**config.mk**
```make
export PLATFORM = asap7
export DESIGN_NAME = dice_roller_flat
export DESIGN_NICKNAME = d
export VERILOG_FILES = /design/src/rtl/dice_pkg.sv /design/src/rtl/dice_roller_if.sv /design/src/rtl/dice_channel.sv /design/src/rtl/dice_roller.sv /design/src/flat_wrapper.sv
export SDC_FILE = /design/constraint.sdc
export NUM_CORES = 1
export LEC_CHECK = 0
export BUFFER_PORTS_ARGS = -buffer_cell BUFx4_ASAP7_75t_R
export CAP_MARGIN = 20
export CORE_MARGIN = 2
export CORE_UTILIZATION = 60
export CORNER = TC
export DETAILED_ROUTE_END_ITERATION = 12
export PLACE_DENSITY = 0.85
export SYNTH_ARGS = -nofsm -noshare
export SYNTH_HDL_FRONTEND = slang
export SYNTH_HIERARCHICAL = 1
export SYNTH_MINIMUM_KEEP_SIZE = 0
export SYNTH_SLANG_ARGS = --single-unit
```
**constraint.sdc**
```tcl
# times in ps, capacitances in fF
create_clock -name clk -period 960 [get_ports clk]
set_input_delay 96 -clock clk [delete_from_list [all_inputs] [get_ports clk]]
set_output_delay 96 -clock clk [all_outputs]
set_load 10 [all_outputs]
```
**src/rtl/dice_pkg.sv**
```systemverilog
// Shared types and helpers for the dice roller.
//   chan_state_e : per-player channel state
//   face_of      : maps a 3-bit LFSR slice onto a die face 1..6
//   lfsr_step    : one shift of the 16-bit Fibonacci LFSR (taps 16,14,13,11)
package dice_pkg;

  localparam int unsigned DICE_W   = 4;
  localparam int unsigned FACE_MIN = 1;
  localparam int unsigned FACE_MAX = 6;
  localparam int unsigned LFSR_W   = 16;

  typedef enum logic [1:0] {
    IDLE = 2'd0,
    ROLL = 2'd1,
    DONE = 2'd2
  } chan_state_e;

  // Slice values 6 and 7 fold back onto 0 and 1 before the +1 offset.
  function automatic logic [DICE_W-1:0] face_of(input logic [2:0] v);
    logic [2:0] r;
    r = (v >= 3'(FACE_MAX)) ? v - 3'(FACE_MAX) : v;
    return DICE_W'(r) + DICE_W'(FACE_MIN);
  endfunction

  function automatic logic [LFSR_W-1:0] lfsr_step(input logic [LFSR_W-1:0] s);
    return {s[14:0], s[15] ^ s[13] ^ s[12] ^ s[10]};
  endfunction

endpackage

```
**src/rtl/dice_roller_if.sv**
```systemverilog
// Dice result bus between the roller (master) and the score block (slave).
//   dice1/dice2  : player faces, 0 after reset, else 1..6
//   rolling1/2   : roll animation in progress
//   round_valid  : one-cycle pulse, both faces final
//   finish       : game over from score, blocks all rolls
interface dice_roller_if;
  import dice_pkg::*;

  logic [DICE_W-1:0] dice1;
  logic [DICE_W-1:0] dice2;
  logic              rolling1;
  logic              rolling2;
  logic              round_valid;
  logic              finish;

  modport master (
    output dice1, dice2, rolling1, rolling2, round_valid,
    input  finish
  );

  modport slave (
    input  dice1, dice2, rolling1, rolling2, round_valid,
    output finish
  );

endinterface

```
**src/rtl/dice_channel.sv**
```systemverilog
// One player's roll channel: button synchronizer, rising-edge register,
// IDLE/ROLL/DONE state machine, roll and flicker counters, face register.
//   start     : raw button
//   finish    : abort / block rolls
//   close     : round closing, DONE returns to IDLE
//   sample    : 3-bit LFSR slice for this player
//   face      : registered die face
//   rolling   : registered, high while in ROLL
//   done      : channel currently in DONE
//   done_next : channel will be in DONE after this edge
module dice_channel
  import dice_pkg::*;
#(
  parameter int unsigned ROLL_CYCLES    = 25_000_000,
  parameter int unsigned FLICKER_CYCLES = 2_500_000,
  parameter int unsigned SYNC_STAGES    = 2
) (
  input  logic              clk,
  input  logic              rst,
  input  logic              start,
  input  logic              finish,
  input  logic              close,
  input  logic [2:0]        sample,
  output logic [DICE_W-1:0] face,
  output logic              rolling,
  output logic              done,
  output logic              done_next
);

  localparam int unsigned RW = $clog2(ROLL_CYCLES);
  localparam int unsigned FW = (FLICKER_CYCLES > 1) ? $clog2(FLICKER_CYCLES) : 1;
  localparam logic [RW-1:0] ROLL_LAST  = RW'(ROLL_CYCLES - 1);
  localparam logic [FW-1:0] FLICK_LAST = FW'(FLICKER_CYCLES - 1);

  logic [SYNC_STAGES-1:0] sync;
  logic                   sync_prev;
  logic                   rise;

  chan_state_e state;
  chan_state_e state_next;
  logic [RW-1:0] roll_cnt;
  logic [RW-1:0] roll_cnt_next;
  logic [FW-1:0] flick_cnt;
  logic [FW-1:0] flick_cnt_next;
  logic          load;

  // Registered rise puts the roll start SYNC_STAGES+1 clocks after sampling.
  always_ff @(posedge clk or negedge rst) begin
    if (!rst) begin
      sync      <= '0;
      sync_prev <= 1'b0;
      rise      <= 1'b0;
    end else begin
      sync      <= {sync[SYNC_STAGES-2:0], start};
      sync_prev <= sync[SYNC_STAGES-1];
      rise      <= sync[SYNC_STAGES-1] & ~sync_prev;
    end
  end

  always_comb begin
    state_next     = state;
    roll_cnt_next  = roll_cnt;
    flick_cnt_next = flick_cnt;
    load           = 1'b0;
    unique case (state)
      IDLE: begin
        if (rise && !finish) begin
          state_next     = ROLL;
          roll_cnt_next  = '0;
          flick_cnt_next = '0;
          load           = 1'b1;
        end
      end
      ROLL: begin
        if (finish) begin
          state_next = IDLE;
        end else if (roll_cnt == ROLL_LAST) begin
          state_next = DONE;
          load       = 1'b1;
        end else begin
          roll_cnt_next = roll_cnt + 1'b1;
          if (flick_cnt == FLICK_LAST) begin
            flick_cnt_next = '0;
            load           = 1'b1;
          end else begin
            flick_cnt_next = flick_cnt + 1'b1;
          end
        end
      end
      DONE: begin
        if (finish || close) begin
          state_next = IDLE;
        end
      end
      default: state_next = IDLE;
    endcase
  end

  always_ff @(posedge clk or negedge rst) begin
    if (!rst) begin
      state     <= IDLE;
      roll_cnt  <= '0;
      flick_cnt <= '0;
      face      <= '0;
      rolling   <= 1'b0;
    end else begin
      state     <= state_next;
      roll_cnt  <= roll_cnt_next;
      flick_cnt <= flick_cnt_next;
      rolling   <= (state_next == ROLL);
      if (load) begin
        face <= face_of(sample);
      end
    end
  end

  assign done      = (state == DONE);
  assign done_next = (state_next == DONE);

endmodule

```
**src/rtl/dice_roller.sv**
```systemverilog
// Dice roller top: shared free-running LFSR, two player channels,
// round-close detection and finish fan-out.
//   clk, rst       : clock, asynchronous active-low reset
//   start1, start2 : raw player buttons
//   bus (master)   : dice1/dice2, rolling1/rolling2, round_valid out; finish in
module dice_roller
  import dice_pkg::*;
#(
  parameter int unsigned       ROLL_CYCLES    = 25_000_000,
  parameter int unsigned       FLICKER_CYCLES = 2_500_000,
  parameter int unsigned       SYNC_STAGES    = 2,
  parameter logic [LFSR_W-1:0] LFSR_SEED      = 16'hACE1
) (
  input  logic          clk,
  input  logic          rst,
  input  logic          start1,
  input  logic          start2,
  dice_roller_if.master bus
);

  logic [LFSR_W-1:0] lfsr;
  logic done1;
  logic done2;
  logic done_next1;
  logic done_next2;
  logic close;

  always_ff @(posedge clk or negedge rst) begin
    if (!rst) begin
      lfsr <= LFSR_SEED;
    end else begin
      lfsr <= lfsr_step(lfsr);
    end
  end

  // Both channels sitting in DONE releases them on the following edge.
  assign close = done1 & done2;

  dice_channel #(
    .ROLL_CYCLES   (ROLL_CYCLES),
    .FLICKER_CYCLES(FLICKER_CYCLES),
    .SYNC_STAGES   (SYNC_STAGES)
  ) u_ch1 (
    .clk      (clk),
    .rst      (rst),
    .start    (start1),
    .finish   (bus.finish),
    .close    (close),
    .sample   (lfsr[2:0]),
    .face     (bus.dice1),
    .rolling  (bus.rolling1),
    .done     (done1),
    .done_next(done_next1)
  );

  dice_channel #(
    .ROLL_CYCLES   (ROLL_CYCLES),
    .FLICKER_CYCLES(FLICKER_CYCLES),
    .SYNC_STAGES   (SYNC_STAGES)
  ) u_ch2 (
    .clk      (clk),
    .rst      (rst),
    .start    (start2),
    .finish   (bus.finish),
    .close    (close),
    .sample   (lfsr[10:8]),
    .face     (bus.dice2),
    .rolling  (bus.rolling2),
    .done     (done2),
    .done_next(done_next2)
  );

  // Pulse lands in the first cycle both channels hold DONE; close then
  // forces both next states away from DONE, so it cannot repeat.
  always_ff @(posedge clk or negedge rst) begin
    if (!rst) begin
      bus.round_valid <= 1'b0;
    end else begin
      bus.round_valid <= done_next1 & done_next2;
    end
  end

endmodule

```
**src/flat_wrapper.sv**
```systemverilog
// flat-port wrapper written by rule: the top's interface ports become plain ports
module dice_roller_flat import dice_pkg::*;
#(
  parameter int unsigned       ROLL_CYCLES    = 25_000_000,
  parameter int unsigned       FLICKER_CYCLES = 2_500_000,
  parameter int unsigned       SYNC_STAGES    = 2,
  parameter logic [LFSR_W-1:0] LFSR_SEED      = 16'hACE1
)
  (clk, rst, start1, start2, bus_dice1, bus_dice2, bus_rolling1, bus_rolling2, bus_round_valid, bus_finish);
  dice_roller_if bus_i ();
  input  logic clk;
  input  logic rst;
  input  logic start1;
  input  logic start2;
  output wire logic [$bits(bus_i.dice1)-1:0] bus_dice1;
  output wire logic [$bits(bus_i.dice2)-1:0] bus_dice2;
  output wire logic [$bits(bus_i.rolling1)-1:0] bus_rolling1;
  output wire logic [$bits(bus_i.rolling2)-1:0] bus_rolling2;
  output wire logic [$bits(bus_i.round_valid)-1:0] bus_round_valid;
  input wire logic [$bits(bus_i.finish)-1:0] bus_finish;
  assign bus_dice1 = bus_i.dice1;
  assign bus_dice2 = bus_i.dice2;
  assign bus_rolling1 = bus_i.rolling1;
  assign bus_rolling2 = bus_i.rolling2;
  assign bus_round_valid = bus_i.round_valid;
  assign bus_i.finish = bus_finish;
  dice_roller #(.ROLL_CYCLES(ROLL_CYCLES), .FLICKER_CYCLES(FLICKER_CYCLES), .SYNC_STAGES(SYNC_STAGES), .LFSR_SEED(LFSR_SEED)) u_core (.clk(clk), .rst(rst), .start1(start1), .start2(start2), .bus(bus_i));
endmodule
```
==> flow_metrics.env, run 1 <==
export IMPL_worstRegToRegCells=7
export IMPL_ys_ff_latch=129
export IMPL_synthToLayoutAreaGrowth_pct=12.2
export IMPL_maxSlewHeadroom_pct=22.7
export IMPL_routed_via_count=6760
export IMPL_layout_min_cycle_time_ps=486
export IMPL_total_power_per_unit_cell_area_nw_per_um2=2750
export IMPL_min_path_cells=1
export IMPL_post_cts_repair_setup_buffers=0
export IMPL_first_drt_pass_iteration_count=4
export IMPL_worstPathArrival_ps=548
export IMPL_most_common_layout_cells="129 x DFFASRHQNx1_ASAP7_75t_R, 129 x TIEHIx1_ASAP7_75t_R, 76 x INVx1_ASAP7_75t_R"
export IMPL_final_hold_violation_count=0
export IMPL_drtAntennaViolNets=0
export IMPL_rsz0062_at_grt="no"
export IMPL_crit_required_ps=1022
export IMPL_fp_dieArea_um2=286
export IMPL_synth_area_um2=99.8
export IMPL_p_leak_nw=76.9
export IMPL_route_final_wire_length_mm=1.71
export IMPL_share_of_layout_cells_above_drive_strength_1_pct=19.0
export IMPL_maximum_number_of_pins_on_one_net_before_global_route_repair=91
export IMPL_p_seq_share_pct=39.2
export IMPL_place_congestion=0.582
export IMPL_post_dp_hpwl_mm=1.21
export IMPL_synthArstFlopShare_pct=100
export IMPL_dpl_cells=874
export IMPL_period_share_pct=50.6
export IMPL_critPathKind="reg2reg"
export IMPL_timing_max_transition_violations_final=0
export IMPL_worst_skew_pair_late_latency_ps=84
export IMPL_critical_path_endpoint_type="flip-flop"
export IMPL_instances_no_fill=906
export IMPL_outcome="finished, final reports clean"
export IMPL_drc=0
export IMPL_cts_num_sinks=129
export IMPL_cts_inserted_buffers=17
export IMPL_setup_viol_count_final=0
export IMPL_m4_wl_um=168
export IMPL_comb_power_share_pct=11.5
export IMPL_synth_area_leader_cell="DFFASRHQNx1_ASAP7_75t_R"
export IMPL_finish_net_count=804
export IMPL_std_cell_rows=47
export IMPL_ctsHtreeMaxLevel=4
export IMPL_design_core_area_um2=162
export IMPL_p_clk_share_pct=49.4
export IMPL_p_sw_share_pct=34.4
export IMPL_m3WireLength_um=931
export IMPL_io_pin_count=16
export IMPL_synth_warning_count=35
export IMPL_fmax_mhz=2060
export IMPL_initial_utilization_pct=61.5
export IMPL_fin_area_um2=112
export IMPL_worstHoldPathType="in2reg"
export IMPL_worstPathMaxFanout=51
export IMPL_clk_pin_slew_ps=15
export IMPL_die_y_um=16.9
export IMPL_tightest_slew_ps=247
export IMPL_global_route_wire_length_before_repair_mm=2.90
export IMPL_initialDrtViolationCount=282
export IMPL_cap_violations=0
export IMPL_seq_area_frac_synth_pct=49.0
export IMPL_globalRoute_totalOverflow=0
export IMPL_holdBufCountCts=0
export IMPL_first_global_vias=6165
export IMPL_root_buffer="BUFx4_ASAP7_75t_R"
export IMPL_synthCells=669
export IMPL_cellInternalPower_mw=0.202
export IMPL_finalClockSkew_ps=5.70
export IMPL_port_buffers=13
export IMPL_die_width_um=16.9
export IMPL_route_detailed_vias_per_inst=7.46
export IMPL_irDropWorstVdd_uv=1090
export IMPL_synth_top_cells_by_area="DFFASRHQNx1_ASAP7_75t_R 49%, OAI21x1_ASAP7_75t_R 6.5%, OR3x1_ASAP7_75t_R 5.2%"
export IMPL_final_core_util_pct=69.0
export IMPL_detail_route_wl_per_cell_um=1.89
export IMPL_synthFlopType="DFFASRHQNx1_ASAP7_75t_R"
export IMPL_syn_area_per_cell_um2=0.149
export IMPL_synth_cell_type_count=41
export IMPL_antenna_cells=0
export IMPL_placed_cell_area_um2=107
export IMPL_clock_path_buffers=2
export IMPL_post_synth_top_area_fraction_pct=49.0
export IMPL_cts_resized=0
export IMPL_groute_usage_overall_pct=7.50
export IMPL_m2_length_um=580
export IMPL_timing_critical_path_from_type="flip-flop"
export IMPL_fillers=743
export IMPL_cts_tree="built"
export IMPL_fin_setup_tns_ps=0
export IMPL_power_switching_mw=0.106
[stage by stage]
step                      setup slack [ps]  hold WS, ps  total power, mW
after CTS                              479         16.8            0.309
after floorplan                        596         46.6            0.151
after global routing                   459         14.6            0.318
after detailed placement               479         47.3            0.158
after global placement                 483         47.3            0.156
final                                  474         20.5            0.308
[layer usage]
layer / vias up / track usage [%] / part of all wire, %
M1: 2485 / - / -
M4: 39 / 2.07 / 9.8
M3: 438 / 15.9 / 54
M5: 0 / 1.88 / 1.9
M7: - / 0 / 0
M6: 0 / 0 / 0
M2: 3798 / 16.6 / 34
[final cells by class]
| type | instances | area, µm² | area share, % |
|---|---|---|---|
| Tie cell | 131 | 5.73 | 5.12 |
| Tap cell | 94 | 2.74 | 2.45 |
| Timing Repair Buffer | 16 | 1.59 | 1.42 |
| Sequential cell | 129 | 48.9 | 43.7 |
| Clock buffer | 17 | 3.37 | 3.01 |
| Inverter | 77 | 3.40 | 3.03 |
| Clock inverter | 15 | 1.56 | 1.39 |
| Multi-Input combinational cell | 427 | 44.7 | 39.9 |
[state kept, by name, indices dropped and copies added (netlist names)]
name and cells:
u_core/u_ch1/flick_cnt 22, u_core/u_ch2/sync 2, u_core/u_ch2/state 2, u_core/u_ch1/state 2, u_core/u_ch2/sync_prev 1, u_core/lfsr 16
u_core/u_ch2/roll_cnt 25, u_core/u_ch1/sync 2, u_core/u_ch1/rise 1, u_core/u_ch2/face 3, u_core/u_ch1/roll_cnt 25, u_core/u_ch1/sync_prev 1
u_core/u_ch2/flick_cnt 22, u_core/bus.round_valid 1, u_core/u_ch2/rise 1, u_core/u_ch1/face 3
[synth_stat cells (all sizes together) (13+ instances only)]
cell,instances
OR5,17
AOI21,15
AND2,25
OR2,23
DFFASRHQN,129
BUF,31
OA21,13
AND3,48
OAI21,56
OA211,22
OR4,40
OR3,59
NAND2,21
NOR2,13
INV,77
AO21,30
[cells by family (layout without fill, tap and decap cells)]
family                    count (synthesis)  count (layout)  synth area share [%]
xor gates and xnor gates                 15              15                  2.45
DFF                                     129             129                  49.0
buffers and inverters                   108             125                  5.98
other                                     5             131                 0.219
AOI/OAI and AO/OA                       150             150                  17.4
and+or+nand+nor                         262             262                  24.9
[power by group through the flow]
| stage | clock [mW] | sequential (mW) | combinational (mW) |
|---|---|---|---|
| after floorplan | 0 | 0.120 | 0.0314 |
| after global placement | 0 | 0.122 | 0.0342 |
| after detailed placement | 0 | 0.123 | 0.0349 |
| after CTS | 0.153 | 0.121 | 0.0350 |
| after global routing | 0.159 | 0.121 | 0.0374 |
| final | 0.152 | 0.121 | 0.0354 |
[critical path, stage by stage, from the launching register on]
cell	delay, ps
DFFASRHQNx1_ASAP7_75t_R	80
OR4x1_ASAP7_75t_R	68
OR4x1_ASAP7_75t_R	52
NOR3x1_ASAP7_75t_R	29
OA21x2_ASAP7_75t_R	116
INVx3_ASAP7_75t_R	45
OA211x2_ASAP7_75t_R	54
AOI21x1_ASAP7_75t_R	13
[worst paths after layout]
check	endpoint	slack, ps	start
setup / recovery	u_core/u_ch1/flick_cnt[2]$_DFFE_PN0P_	474	u_core/u_ch1/roll_cnt[0]$_DFFE_PN0P_
hold / removal	u_core/u_ch1/sync[0]$_DFF_PN0_	21	start1
setup reg to reg	u_core/u_ch1/flick_cnt[2]$_DFFE_PN0P_	474	u_core/u_ch1/roll_cnt[0]$_DFFE_PN0P_
hold reg to reg	u_core/u_ch1/sync[1]$_DFF_PN0_	45	u_core/u_ch1/sync[0]$_DFF_PN0_
max in group asynchronous	u_core/lfsr[15]$_DFF_PN1_	709	rst
min in group asynchronous	u_core/u_ch1/flick_cnt[13]$_DFFE_PN0P_	38	rst
Power figures use the tool's default switching activity.
==> run 2, diff against run 1 <==
--- a/config.mk
+++ b/config.mk
@@ -8,7 +8,7 @@
 export BUFFER_PORTS_ARGS = -buffer_cell BUFx4_ASAP7_75t_R
 export CAP_MARGIN = 20
 export CORE_MARGIN = 2
-export CORE_UTILIZATION = 60
+export CORE_UTILIZATION = 57
 export CORNER = TC
 export DETAILED_ROUTE_END_ITERATION = 12
 export PLACE_DENSITY = 0.85
==> constraint.sdc (replaced) <==
# times in ps, capacitances in fF
create_clock -name clk -period 421 [get_ports clk]
set_input_delay 42.1 -clock clk [delete_from_list [all_inputs] [get_ports clk]]
set_output_delay 42.1 -clock clk [all_outputs]
set_load 10 [all_outputs]
==> run 2 against run 1 <==
Critical endpoint is now u_core/u_ch1/roll_cnt[20]$_DFFE_PN0P_; hold slack worse by 14 ps; utilization down 1.9 points; clock power is 140% higher; largest cell class unchanged; global-route usage fell by 0.11 points; combinational power rose to 2.5 times the previous value; highest routed layer unchanged.
==> flow_metrics.env, run 2 (synthesized netlist as in run 1, its figures left out) <==
export IMPL_fmax_mhz=2540
export IMPL_placed_cell_area_um2=108
export IMPL_min_path_cells=3
export IMPL_share_of_layout_cells_above_drive_strength_1_pct=20.5
export IMPL_p_seq_share_pct=37.1
export IMPL_most_common_layout_cells="129 x DFFASRHQNx1_ASAP7_75t_R, 129 x TIEHIx1_ASAP7_75t_R, 76 x INVx1_ASAP7_75t_R"
export IMPL_timing_critical_path_from_type="flip-flop"
export IMPL_maximum_number_of_pins_on_one_net_before_global_route_repair=89
export IMPL_worstPathArrival_ps=457
export IMPL_critical_path_endpoint_type="flip-flop"
export IMPL_place_congestion=0.566
export IMPL_power_switching_mw=0.256
export IMPL_ctsHtreeMaxLevel=4
export IMPL_top_regs="u_core/u_ch1/roll_cnt x25, u_core/u_ch2/roll_cnt x25"
export IMPL_comb_power_share_pct=12.1
export IMPL_total_power_per_unit_cell_area_nw_per_um2=6410
export IMPL_fp_dieArea_um2=297
export IMPL_io_pin_count=16
export IMPL_irDropWorstVdd_uv=3080
export IMPL_p_leak_nw=79.9
export IMPL_crit_reg2reg_launch="u_core/u_ch1/roll_cnt[12]$_DFFE_PN0P_"
export IMPL_initial_utilization_pct=58.4
export IMPL_fin_area_um2=115
export IMPL_timing_max_transition_violations_final=0
export IMPL_crit_required_ps=485
export IMPL_antenna_cells=0
export IMPL_layout_min_cycle_time_ps=394
export IMPL_min_delay_worst_endpoint="u_core/u_ch2/state[1]$_DFF_PN0_"
export IMPL_post_dp_hpwl_mm=1.24
export IMPL_port_buffers=13
export IMPL_first_drt_pass_iteration_count=6
export IMPL_drtAntennaViolNets=0
export IMPL_holdCritStartpoint="bus_finish"
export IMPL_finish_net_count=820
export IMPL_cellInternalPower_mw=0.478
export IMPL_routed_via_count=6965
export IMPL_worst_skew_pair_late_latency_ps=85
export IMPL_timing_rr_end="u_core/u_ch1/roll_cnt[20]$_DFFE_PN0P_"
export IMPL_cts_resized=0
export IMPL_synthToLayoutAreaGrowth_pct=14.8
export IMPL_groute_usage_overall_pct=7.39
export IMPL_tightest_slew_ps=256
export IMPL_initialDrtViolationCount=183
export IMPL_rsz0062_at_grt="no"
export IMPL_cts_tree="built"
export IMPL_route_detailed_vias_per_inst=7.54
export IMPL_globalRoute_totalOverflow=0
export IMPL_p_clk_share_pct=50.7
export IMPL_final_hold_violation_count=0
export IMPL_global_route_wire_length_before_repair_mm=2.98
export IMPL_drc=0
export IMPL_route_final_wire_length_mm=1.80
export IMPL_period_share_pct=93.5
export IMPL_clk_pin_slew_ps=15
export IMPL_cts_inserted_buffers=17
export IMPL_finalClockSkew_ps=6.90
export IMPL_die_width_um=17.2
export IMPL_detail_route_wl_per_cell_um=1.95
export IMPL_setup_viol_count_final=0
export IMPL_p_sw_share_pct=34.9
export IMPL_worstHoldPathType="in2reg"
export IMPL_root_buffer="BUFx4_ASAP7_75t_R"
export IMPL_cap_violations=0
export IMPL_fin_setup_tns_ps=0
export IMPL_outcome="finished, final reports clean"
export IMPL_design_core_area_um2=171
export IMPL_worstPathMaxFanout=21
export IMPL_critPathKind="reg2reg"
export IMPL_worstRegToRegCells=7
export IMPL_maxSlewHeadroom_pct=20.1
export IMPL_first_global_vias=6352
export IMPL_clock_path_buffers=2
export IMPL_cts_num_sinks=129
export IMPL_r2r_setup_slack_ps=27
export IMPL_std_cell_rows=48
export IMPL_die_y_um=17.2
-- run 2: metal layers --
| metal | part of all wire (%) | routed length (µm) | global-route usage, % |
|---|---|---|---|
| M4 | 9.7 | 175 | 2.28 |
| M5 | 1.2 | 22 | 1.41 |
| M7 | 0 | 0 | 0 |
| M6 | 0 | 0 | 0 |
| M2 | 34 | 609 | 15.9 |
| M3 | 55 | 997 | 16.1 |
-- run 2: metrics by stage --
step           hold WS [ps]  utilization [%]  power (mW)  setup WS (ps)  cells
2_1_floorplan          15.4                -       0.345           57.4    795
3_3_place_gp           47.6             63.3       0.361           43.1    885
3_5_place_dp           47.0             63.3       0.365           35.8    885
4_1_cts                2.35             67.0       0.736           30.9    923
5_1_grt                2.38             67.1       0.755           21.9    924
6_report               6.97             67.1       0.734           27.3    924
-- run 2: worst max path at each step --
stage	startpoint	endpoint	slack (ps)
floorplan	u_core/u_ch1/roll_cnt[0]$_DFFE_PN0P_	u_core/u_ch1/flick_cnt[6]$_DFFE_PN0P_	57
global placement	u_core/u_ch1/roll_cnt[12]$_DFFE_PN0P_	u_core/u_ch1/roll_cnt[14]$_DFFE_PN0P_	43
detailed placement	u_core/u_ch1/roll_cnt[12]$_DFFE_PN0P_	u_core/u_ch1/roll_cnt[6]$_DFFE_PN0P_	36
CTS	u_core/u_ch1/roll_cnt[12]$_DFFE_PN0P_	u_core/u_ch1/roll_cnt[20]$_DFFE_PN0P_	31
global route	u_core/u_ch1/roll_cnt[12]$_DFFE_PN0P_	u_core/u_ch1/roll_cnt[6]$_DFFE_PN0P_	22
finish	u_core/u_ch1/roll_cnt[12]$_DFFE_PN0P_	u_core/u_ch1/roll_cnt[20]$_DFFE_PN0P_	27
-- run 2: timing repair --
action	4_1_cts	5_1_grt
hold buffers	6	1
setup buffers	0	0
hold endpoints to repair	2	4
-- run 2: critical path, stage by stage (launching register included) --
cell	delay (ps)
DFFASRHQNx1_ASAP7_75t_R	74
OR4x1_ASAP7_75t_R	56
OR5x1_ASAP7_75t_R	58
NOR3x1_ASAP7_75t_R	31
OA21x2_ASAP7_75t_R	56
BUFx6f_ASAP7_75t_R	39
OR4x1_ASAP7_75t_R	26
OA211x2_ASAP7_75t_R	28
-- run 2: layout make-up --
class	instances	area, µm²
fillers	765	56.2
well taps	96	2.80
clock buffers	18	3.57
flip-flops and latches	129	48.9
repair buffers	32	3.12
inverters	77	3.40
clock inverters	14	2.32
tie cells	131	5.73
multi-input cells	427	44.7
-- run 2: power groups by stage --
stage          logic [mW]  registers (mW)  clock network [mW]
2_1_floorplan      0.0716           0.273                   0
3_3_place_gp       0.0848           0.276                   0
3_5_place_dp       0.0871           0.277                   0
4_1_cts            0.0881           0.272               0.375
5_1_grt            0.0939           0.274               0.387
6_report           0.0892           0.273               0.372
